--- src/rtl/vga_fb_pkg.sv ---
// Shared types and constants for the framebuffer arbiter and the 800x600@56 timing generator.
package vga_fb_pkg;

  typedef enum logic {IDLE, FETCH} fb_state_t;

  localparam int FB_ADDR_W     = 16;
  localparam int FB_DATA_W     = 8;
  localparam int FB_LINE_WORDS = 800;

  // 800x600@56 horizontal and vertical timing, in pixels and lines
  localparam int H_ACTIVE = 800;
  localparam int H_FRONT  = 24;
  localparam int H_SYNC   = 72;
  localparam int H_BACK   = 128;
  localparam int H_TOTAL  = H_ACTIVE + H_FRONT + H_SYNC + H_BACK;
  localparam int V_ACTIVE = 600;
  localparam int V_FRONT  = 1;
  localparam int V_SYNC   = 2;
  localparam int V_BACK   = 22;
  localparam int V_TOTAL  = V_ACTIVE + V_FRONT + V_SYNC + V_BACK;

  function automatic logic [7:0] rgb332(input logic [2:0] r, input logic [2:0] g,
                                        input logic [1:0] b);
    return {r, g, b};
  endfunction

endpackage

--- src/rtl/vga_fb_arbiter_pix_fifo.sv ---
// Prefetch FIFO: storage array plus a registered head word (show-ahead output stage).
module pix_fifo #(
  parameter int DATA_W = 8,
  parameter int DEPTH  = 16,
  parameter int LVL_W  = $clog2(DEPTH) + 1
) (
  input  logic              clk,
  input  logic              rst_n,
  input  logic              push,
  input  logic              pop,
  input  logic              flush,
  input  logic [DATA_W-1:0] din,
  output logic [DATA_W-1:0] dout,
  output logic [LVL_W-1:0]  level,
  output logic              empty
);

  localparam int PTR_W = $clog2(DEPTH);

  logic [DATA_W-1:0] mem [DEPTH];
  logic [PTR_W-1:0]  wr_ptr;
  logic [PTR_W-1:0]  rd_ptr;
  logic [LVL_W-1:0]  cnt;
  logic              head_valid;
  logic              load;
  logic              pop_eff;

  // Head register refills whenever it is free or being popped this cycle
  assign load    = (cnt != '0) && (!head_valid || pop);
  assign pop_eff = pop && head_valid;
  assign level   = cnt + LVL_W'(head_valid);
  assign empty   = !head_valid;

  always_ff @(posedge clk) begin
    if (push && !flush) mem[wr_ptr] <= din;
  end

  always_ff @(posedge clk or negedge rst_n) begin
    if (!rst_n) begin
      wr_ptr     <= '0;
      rd_ptr     <= '0;
      cnt        <= '0;
      head_valid <= 1'b0;
      dout       <= '0;
    end else if (flush) begin
      wr_ptr     <= '0;
      rd_ptr     <= '0;
      cnt        <= '0;
      head_valid <= 1'b0;
    end else begin
      if (push) wr_ptr <= wr_ptr + PTR_W'(1);
      if (load) begin
        rd_ptr     <= rd_ptr + PTR_W'(1);
        dout       <= mem[rd_ptr];
        head_valid <= 1'b1;
      end else if (pop_eff) begin
        head_valid <= 1'b0;
      end
      cnt <= cnt + LVL_W'(push) - LVL_W'(load);
    end
  end

endmodule

--- src/rtl/vga_fb_arbiter.sv ---
// Arbitrates a single-port framebuffer between line prefetch for scan-out and host writes.
module vga_fb_arbiter
  import vga_fb_pkg::*;
#(
  parameter int ADDR_W     = FB_ADDR_W,
  parameter int DATA_W     = FB_DATA_W,
  parameter int LINE_WORDS = FB_LINE_WORDS,
  parameter int FIFO_DEPTH = 16,
  parameter int LOW_WATER  = 8
) (
  input  logic              clk,
  input  logic              rst_n,
  input  logic              line_start,
  input  logic [ADDR_W-1:0] line_base,
  input  logic              pix_rd,
  output logic [DATA_W-1:0] pix_data,
  output logic              pix_valid,
  output logic              underrun,
  input  logic              wr_req,
  input  logic [ADDR_W-1:0] wr_addr,
  input  logic [DATA_W-1:0] wr_data,
  output logic              wr_ack,
  output logic [ADDR_W-1:0] mem_addr,
  output logic [DATA_W-1:0] mem_wdata,
  output logic              mem_we,
  output logic              mem_re,
  input  logic [DATA_W-1:0] mem_rdata
);

  localparam int LVL_W = $clog2(FIFO_DEPTH) + 1;
  localparam int OCC_W = LVL_W + 1;
  localparam int REM_W = $clog2(LINE_WORDS + 1);

  fb_state_t         state;
  fb_state_t         state_next;
  logic [ADDR_W-1:0] fetch_addr;
  logic [REM_W-1:0]  remain;
  logic [LVL_W-1:0]  level;
  logic [OCC_W-1:0]  occ;
  logic              fifo_empty;
  logic              fetching;
  logic              grant_rd;
  logic              grant_wr;

  pix_fifo #(
    .DATA_W (DATA_W),
    .DEPTH  (FIFO_DEPTH),
    .LVL_W  (LVL_W)
  ) u_fifo (
    .clk   (clk),
    .rst_n (rst_n),
    .push  (mem_re && !line_start),
    .pop   (pix_rd),
    .flush (line_start),
    .din   (mem_rdata),
    .dout  (pix_data),
    .level (level),
    .empty (fifo_empty)
  );

  assign pix_valid = !fifo_empty;
  // A registered mem_re means that word lands next edge, so count it as occupied
  assign occ       = OCC_W'(level) + OCC_W'(mem_re);
  assign fetching  = (state == FETCH) && !line_start;

  always_comb begin
    state_next = state;
    grant_rd   = 1'b0;
    grant_wr   = 1'b0;
    if (fetching && (occ < OCC_W'(LOW_WATER))) begin
      grant_rd = 1'b1;
    end else if (wr_req && !wr_ack) begin
      grant_wr = 1'b1;
    end else if (fetching && (occ < OCC_W'(FIFO_DEPTH))) begin
      grant_rd = 1'b1;
    end
    if (line_start) begin
      state_next = FETCH;
    end else if (grant_rd && (remain == REM_W'(1))) begin
      state_next = IDLE;
    end
  end

  always_ff @(posedge clk or negedge rst_n) begin
    if (!rst_n) begin
      state      <= IDLE;
      fetch_addr <= '0;
      remain     <= '0;
      mem_addr   <= '0;
      mem_wdata  <= '0;
      mem_we     <= 1'b0;
      mem_re     <= 1'b0;
      wr_ack     <= 1'b0;
      underrun   <= 1'b0;
    end else begin
      state  <= state_next;
      mem_re <= grant_rd;
      mem_we <= grant_wr;
      wr_ack <= grant_wr;
      if (line_start) begin
        fetch_addr <= line_base;
        remain     <= REM_W'(LINE_WORDS);
      end else if (grant_rd) begin
        fetch_addr <= fetch_addr + ADDR_W'(1);
        remain     <= remain - REM_W'(1);
      end
      if (grant_rd) begin
        mem_addr <= fetch_addr;
      end else if (grant_wr) begin
        mem_addr  <= wr_addr;
        mem_wdata <= wr_data;
      end
      if (line_start) begin
        underrun <= 1'b0;
      end else if (pix_rd && fifo_empty) begin
        underrun <= 1'b1;
      end
    end
  end

endmodule

--- config.mk ---
export PLATFORM = asap7
export DESIGN_NAME = vga_fb_arbiter
export DESIGN_NICKNAME = d
export VERILOG_FILES = /design/src/rtl/vga_fb_pkg.sv /design/src/rtl/vga_fb_arbiter_pix_fifo.sv /design/src/rtl/vga_fb_arbiter.sv
export SDC_FILE = /design/constraint.sdc
export NUM_CORES = 1
export LEC_CHECK = 0
export ABC_AREA = 1
export BUFFER_PORTS_ARGS = -buffer_cell BUFx2_ASAP7_75t_R
export CORE_ASPECT_RATIO = 1.2
export CORE_MARGIN = 3
export CORE_UTILIZATION = 37
export CORNER = BC
export DETAILED_ROUTE_END_ITERATION = 10
export PLACE_DENSITY = 0.63
export REMOVE_ABC_BUFFERS = 1
export SYNTH_ARGS = -nofsm -noshare
export SYNTH_HDL_FRONTEND = slang
export SYNTH_SLANG_ARGS = --single-unit
--- constraint.sdc ---
# times in ps, capacitances in fF
create_clock -name clk -period 468 [get_ports clk]
set_clock_uncertainty 10 [all_clocks]
set_input_delay 46.8 -clock clk [delete_from_list [all_inputs] [get_ports clk]]
set_output_delay 46.8 -clock clk [all_outputs]
set_load 2 [all_outputs]
# After elaboration in Yosys (flattened, before gate mapping)
# Memories as Yosys holds them, arrays and structs flattened. A register that Yosys moved wholly into a read port is not among the register bits.
# Index checks and enable logic that the tools add are counted.
[classes]
n_reduce_logical = 25
add_sub_neg = 8
eq_ne = 1
mux = 25
n_bitwise = 2
order_cmp = 2
[ops]
columns = ["op", "n"]
rows = [
  ["$mux 16", 4],
  ["$mux 10", 2],
  ["$add 16x1->16 const B", 1],
  ["$mux 4", 4],
  ["$mux 1", 14],
  ["$reduce_bool 2->1", 6],
  ["$add 5x1->5", 2],
  ["$eq 10x1->1 const B", 1],
  ["$logic_and 1x1->1", 10],
  ["$sub 10x1->10 const B", 1],
  ["$add 4x1->4 const B", 2],
  ["$add 5x1->6", 1],
  ["$lt 6x4->1 const B", 1],
  ["$lt 6x5->1 const B", 1],
  ["$mux 5", 1],
  ["$reduce_bool 5->1", 1],
  ["$sub 5x1->5", 1],
  ["$logic_not 1->1", 4],
  ["$reduce_and 2->1", 2],
  ["$reduce_bool 3->1", 1],
  ["$not 1->1", 2],
  ["$logic_or 1x1->1", 1],
]
[word_totals]
ram_bits = 128
mem_count = 1
out_inout_bits = 37
reg_bits = 68
[mem_list]
columns = ["name", "words", "word_bits", "rd", "rd_ports_with_merged_regs", "wr", "line", "source"]
rows = [
  ["u_fifo.mem", 16, 8, 1, 1, 1, "vga_fb_arbiter_pix_fifo.sv:20", "logic [DATA_W-1:0] mem [DEPTH];"],
]

# Logic depth before layout (Yosys ltp)
# Gate-level depths: netlist of run 1.
[logic_depth]
depth_word = 10
mapped_depth = 12
depth_no_buf = 11

# Cells and area by module
# From an unflattened synthesis of run 1, not the netlist that was laid out.
[unflattened]
cells_unflattened = 1170
hier_area_um2 = 157.420
[modules_own_cells]
columns = ["mod", "instances", "area_each_um2", "seq_area_each_um2", "cells_each"]
rows = [
  ["pix_fifo", 1, 108.752, 45.665, 816],
  ["vga_fb_arbiter", 1, 48.668, 20.470, 354],
]

# Worst setup path before layout of run 1
# Ideal clock, no wire load.
[synth_timing]
path_type = "register to register"
from = "register u_fifo.cnt[1]"
to = "register u_fifo.cnt[4]"
setup_slack_ps = 179.1
setup_time_ps = 14.9
synth_period_minus_slack_ps = 288.9
n_path_buf = 0
path_stages_with_launch = 12
arrival_ps = 264.0
path_cell_list = "DFFASRHQNx1 AND3x1 AOI21x1 AND2x2 INVx1 NAND2x1 AND2x2 FAx1 NOR2x1 AO32x1 NAND2x1 AND3x1"
[synth_between]
elab_chain_len = 4
word_cells_on_any_way = 5
[synth_rtl]
columns = ["item", "line", "source"]
rows = [
  ["from (decl)", "vga_fb_arbiter_pix_fifo.sv:23", "logic [LVL_W-1:0] cnt;"],
  ["from (signal assigned)", "vga_fb_arbiter_pix_fifo.sv:59", "cnt <= cnt + LVL_W'(push) - LVL_W'(load);"],
  ["parallel branches: the longest is 2 deep, another holds $add 5x1->5", "n/a", ""],
  ["$sub 5x1->5 *", "vga_fb_arbiter_pix_fifo.sv:59", ""],
  ["$mux 5 *", "vga_fb_arbiter_pix_fifo.sv:45", "end else if (flush) begin"],
]
# Mark *: on every way between the ends.
# A chain may end at the register's enable or synchronous reset.

# Worst setup path in the final report of run 1
# Same ends and word-level chain as after synthesis.

==> impl_metrics.json, run 1 <==
{
  "drt_first_pass_iters": 2,
  "cts-root-buf": "BUFx8",
  "hold_ws_ps": 0.982,
  "fin_crit_sh_pct": 66.4,
  "grt_usage_pct": 5.55,
  "syn_area_per_cell_um2": 0.131,
  "ys_types": 39,
  "start_util_pct": 37.9,
  "critPathRequiredTime_ps": 505,
  "leakage_nw": 99.6,
  "cts_made_buffers": 13,
  "critPathMaxFanout": 10,
  "die_area_um2": 696,
  "setup_slack_ps": 157,
  "drt-initial-drc-count": 182,
  "synth_ff_type": "DFFHQNx1",
  "clk_path_buf_depth": 3,
  "critical_path.startpoint_type": "register",
  "syn_area_um2": 153,
  "seq_area_frac_synth_pct": 43.1,
  "dp_hpwl_um": 2170,
  "tightest_slew_ps": 223,
  "grt_overflow": 0,
  "cts_tree": "built",
  "grt_first_pass_wirelength_um": 5120,
  "nNetsFinal": 1417,
  "vias": 10421,
  "rsz0062_at_grt": "false",
  "end_kind": "register",
  "die_w_um": 24.6,
  "wl_per_cell_um": 2.15,
  "globalplace.congestion": 0.540,
  "fp.coreArea_um2": 405,
  "drv_cap": 0,
  "ios": 90,
  "power_mw": 2.63,
  "antenna_cells": 0,
  "cts.clk_slew.worst_paths_ps": 17,
  "die_h_um": 28.3,
  "syn_inst": 1173,
  "arrival_ps": 348,
  "setup_viol": 0,
  "grt_max_degree": 69,
  "ys.warnings.count": 1,
  "drv_slew": 0,
  "viasPerCell": 6.81,
  "critical_path_class": "reg -> reg",
  "hp-class": "in -> reg",
  "pre_cts_ws_ps": 135,
  "clock_latency_ps": 62,
  "drtAntennaViolNets": 0,
  "portBuffers": 89,
  "slew_headroom_pct": 30.4,
  "std_cell_rows": 81,
  "cts_resized": 0,
  "async_flop_share_pct": 37.3,
  "powerDensity_nw_per_um2": 15200,
  "irDropWorstVdd_uv": 4150,
  "clock_sinks": 204,
  "drive_gt1_share_pct": 29.5,
  "cts-htree-levels": 1,
  "wirelength_um": 3290,
  "timing.fmax_ghz": 3.22,
  "area_growth_pct": 12.8,
  "hold_viol": 0,
  "grt_pass1_vias": 9347,
  "fin_crit_ps": 311,
  "drc": 0,
  "synth_seq_cells": 204,
  "run_status": "completed"
}
-- state kept, by name, summed over array words and instances (netlist names) --
| name | count |
|---|---|
| u_fifo.dout | 8 |
| u_fifo.wr_ptr | 4 |
| mem_wdata | 8 |
| mem_addr | 16 |
| u_fifo.rd_ptr | 4 |
| u_fifo.cnt | 5 |
| state | 1 |
| u_fifo.head_valid | 1 |
| u_fifo.mem | 128 |
| remain | 10 |
| fetch_addr | 16 |
| mem_re | 1 |
| underrun | 1 |
| mem_we | 1 |
-- final timing paths --
| path | start | endpoint | slack, ps | cells past startpoint |
|---|---|---|---|---|
| setup / recovery | u_fifo.cnt[1] | u_fifo.cnt[4] | 157 | 11 |
| hold / removal | mem_rdata[4] | u_fifo.mem[3][4] | 1 | 2 |
| setup reg to reg | u_fifo.cnt[1] | u_fifo.cnt[4] | 157 | 11 |
| hold reg to reg | fetch_addr[6] | fetch_addr[6] | 29 | 1 |
| max in group asynchronous | rst_n | remain[0] | 358 | 2 |
| min in group asynchronous | rst_n | mem_wdata[2] | 3 | 1 |
-- metrics by stage --
stage | util (%) | cells | instance area [um^2] | TNS (ps)
after global routing | 42.7 | 1531 | 173 | 0
after floorplan | - | 1178 | 151 | -182
after detailed placement | 40.2 | 1438 | 163 | 0
final | 42.7 | 1531 | 173 | 0
after global placement | 40.2 | 1438 | 163 | 0
after CTS | 42.7 | 1530 | 173 | 0
-- what timing repair did --
action / in CTS / in global routing
endpoints found under the hold margin: 61 / 1
setup endpoints to repair: 0 / 0
hold buffers: 71 / 1
setup buffers: 0 / 0
-- metal layers --
metal  wire length, um  GRT usage, %  vias up
M7                   0             0        -
M6                   0             0        0
M5                  74         0.949        0
M4                 231          1.14       42
M3                1530          11.0      408
M2                1450          13.8     5879
M1                   -             -     4092
-- synth_stat cells (all sizes together), types with 3 or more instances --
master	n	area [um^2]
AND2	23	2.07
AND3	19	1.66
AO21	178	15.6
AO221	4	0.583
AO32	3	0.350
AOI21	31	3.62
AOI22	17	2.48
BUF	70	5.85
DFFASRHQN	76	28.8
DFFHQN	128	37.3
INV	152	6.77
NAND2	156	14.8
NAND3	3	0.612
NOR2	99	8.78
NOR3	4	0.642
OA21	133	13.6
OA211	9	1.05
OAI21	38	4.43
XOR2	20	3.22
-- cell type report --
cell class,count,area (um^2)
clock buffer,17,4.39
clock inverter,4,0.481
fill,1952,232
inverter,152,6.78
multi-input combinational,746,74.6
sequential,204,66.1
tap,162,4.72
tie,76,3.32
timing repair buffer,170,12.5
-- worst max-delay path, cell delays in order, from the launching register on --
cell and delay, ps:
DFFASRHQNx1 63, AND3x1 29, AOI21x1 24, AND2x2 25, INVx1 13, NAND2x1 10, AND2x2 20, FAx1 27
NOR2x1 17, AO32x1 27, NAND2x1 9, AND3x1 18
-- where the power goes --
part / internal, mW / total, mW / leakage [nW] / switching (mW)
Sequential: 0.881 / 0.998 / 27.1 / 0.117
Combinational: 0.537 / 1.12 / 67.8 / 0.582
Clock: 0.268 / 0.516 / 4.71 / 0.248
-- logic make-up after synthesis --
family	share of synthesized area (%)
AOI/OAI and AO/OA	27.5
and+or+nand+nor	18.9
buffers and inverters	8.22
DFF	43.1
xor gates and xnor gates	2.10
adders and majority gates	0.133
other	0.0285
-- layout by cell type (no fill, tap or decap), drive strengths merged, types with 31 or more instances in the layout --
cell	instances
AOI21	31
DFFASRHQN	76
OAI21	38
AO21	178
OA21	133
NOR2	99
DFFHQN	128
NAND2	156
INV	156
BUF	187
TIEHI	76
No activity file was read; power rests on OpenSTA's default activity.
==> run 2: changes to the inputs <==
==> constraint.sdc (replaced) <==
# times in ps, capacitances in fF
create_clock -name clk -period 320 [get_ports clk]
set_clock_uncertainty 10 [all_clocks]
set_input_delay 32 -clock clk [delete_from_list [all_inputs] [get_ports clk]]
set_output_delay 32 -clock clk [all_outputs]
set_load 2 [all_outputs]
==> impl_metrics.json, run 2 (same netlist as run 1, synthesis figures left out) <==
{
  "area_growth_pct": 16.6,
  "grt_overflow": 0,
  "timing.fmax_ghz": 3.51,
  "hold_buffers": 131,
  "grt_pass1_vias": 9619,
  "r2r_cells": 11,
  "clk_path_buf_depth": 3,
  "tightest_slew_ps": 130,
  "grt_first_pass_wirelength_um": 5210,
  "clock_latency_ps": 62,
  "vias": 10525,
  "cts_resized": 0,
  "cts_tree": "built",
  "slowest_stage": "DFFASRHQNx1",
  "hold_ws_ps": 1.01,
  "regMostFlops": "u_fifo.mem",
  "crit_buf_inv": 1,
  "setup_viol": 0,
  "drt_first_pass_iters": 4,
  "powerDensity_nw_per_um2": 21900,
  "cts-htree-levels": 1,
  "fin_crit_sh_pct": 89.1,
  "cp_top_family": "simple AND/OR/NAND/NOR gates",
  "drtAntennaViolNets": 0,
  "ios": 90,
  "grt_usage_pct": 5.62,
  "leakage_nw": 103,
  "run_status": "completed",
  "antenna_cells": 0,
  "die_area_um2": 696,
  "drc": 0,
  "fin_util_pct": 44.1,
  "wl_m3_um": 1610,
  "post-place-cells": 1449,
  "drive_gt1_share_pct": 33.0,
  "drv_cap": 0,
  "slew_headroom_pct": 59.4,
  "clock_sinks": 204,
  "critPathMaxFanout": 5,
  "die_h_um": 28.3,
  "die_w_um": 24.6,
  "largest_reg_flops": 128,
  "drv_slew": 0,
  "wl_per_cell_um": 2.07,
  "start_util_pct": 37.9,
  "fp.coreArea_um2": 405,
  "viasPerCell": 6.57,
  "layout_common_cells": "220 x BUFx2, 178 x AO21x1, 147 x INVx1",
  "grt_max_degree": 77,
  "reg2reg_from": "u_fifo.cnt[2]",
  "nNetsFinal": 1487,
  "wirelength_um": 3320,
  "globalplace.congestion": 0.545,
  "stdcell_count": 1602,
  "cts.clk_slew.worst_paths_ps": 12,
  "arrival_ps": 322,
  "rsz0062_at_grt": "false",
  "drt-initial-drc-count": 252,
  "postCtsSetupBuffers": 0,
  "hp-class": "in -> async",
  "ff2ff_setup_slack_ps": 35,
  "portBuffers": 89,
  "fin_crit_ps": 285,
  "irDropWorstVdd_uv": 5980,
  "wl_m2_um": 1420,
  "std_cell_rows": 81,
  "cp.depth": 11,
  "cts-root-buf": "BUFx8",
  "top_regs": "u_fifo.mem x128, fetch_addr x16, mem_addr x16",
  "crit_start": "u_fifo.cnt[2]",
  "critPathRequiredTime_ps": 357,
  "end_kind": "register",
  "dp_hpwl_um": 2180,
  "hold_viol": 0,
  "cts_made_buffers": 13,
  "rr_endpoint": "u_fifo.cnt[4]",
  "max_stage_delay_ps": 55,
  "mostFrequentLayoutCell": "BUFx2",
  "worstPathCellList": "AND3x1, AOI21x1, AND2x2, INVx1, NAND2x1, AND2x2, FAx1, NOR2x1, AO32x1, NAND2x1, AND3x1",
  "critical_path.startpoint_type": "register",
  "critical_path_class": "reg -> reg",
  "dr_wl_m4_um": 235
}
## run 2: changes by cell type in the layout (fill, tap and decap cells not counted), moves of 2 or more
cell and change:
BUFx3 +5, BUFx12 -2, BUFx6f +6, BUFx2 +58
BUFx8 +3, INVx3 +2
## run 2: worst max path at each step
stage          slack (ps)             end
2_1_floorplan        -173  u_fifo.dout[7]
3_3_place_gp           44   u_fifo.cnt[4]
6_report               35   u_fifo.cnt[4]
3_5_place_dp           39   u_fifo.cnt[4]
4_1_cts                35   u_fifo.cnt[4]
5_1_grt                24   u_fifo.cnt[4]
## run 2: per-stage QoR
step	setup WS [ps]	TNS [ps]	instance area (um^2)	total power [mW]
global route	24.4	0	179	4.06
detailed placement	38.9	0	164	3.13
global placement	44.2	0	164	3.13
CTS	34.7	0	179	3.95
floorplan	-173	-1572	151	2.83
finish	34.9	0	179	3.92
## run 2: report_power, final
group	switching, mW	leakage, nW	total, mW	internal, mW
sequential	0.167	27.1	1.46	1.29
combinational	0.878	71.6	1.72	0.840
clock	0.364	4.72	0.750	0.386
## run 2: worst register-to-register path, stage delays in order, from the launching register on
cell,delay [ps]
DFFASRHQNx1,55
AND3x1,30
AOI21x1,14
AND2x2,19
INVx1,13
NAND2x1,10
AND2x2,20
FAx1,28
NOR2x1,18
AO32x1,27
NAND2x1,9
AND3x1,18
## run 2: layout make-up
class	count	area, um^2
Tie cell	76	3.32
Sequential cell	204	66.1
Clock inverter	6	0.846
Fill cell	1981	226
Timing Repair Buffer	240	18.1
Multi-Input combinational cell	746	74.6
Tap cell	162	4.72
Clock buffer	16	4.26
Inverter	152	6.78
## run 2: per-layer routing
metal / global-route usage, % / share of wire, %
M7: 0 / 0
M6: 0 / 0
M5: 0.830 / 1.8
M4: 1.29 / 7.1
M3: 11.6 / 48
M2: 13.4 / 43
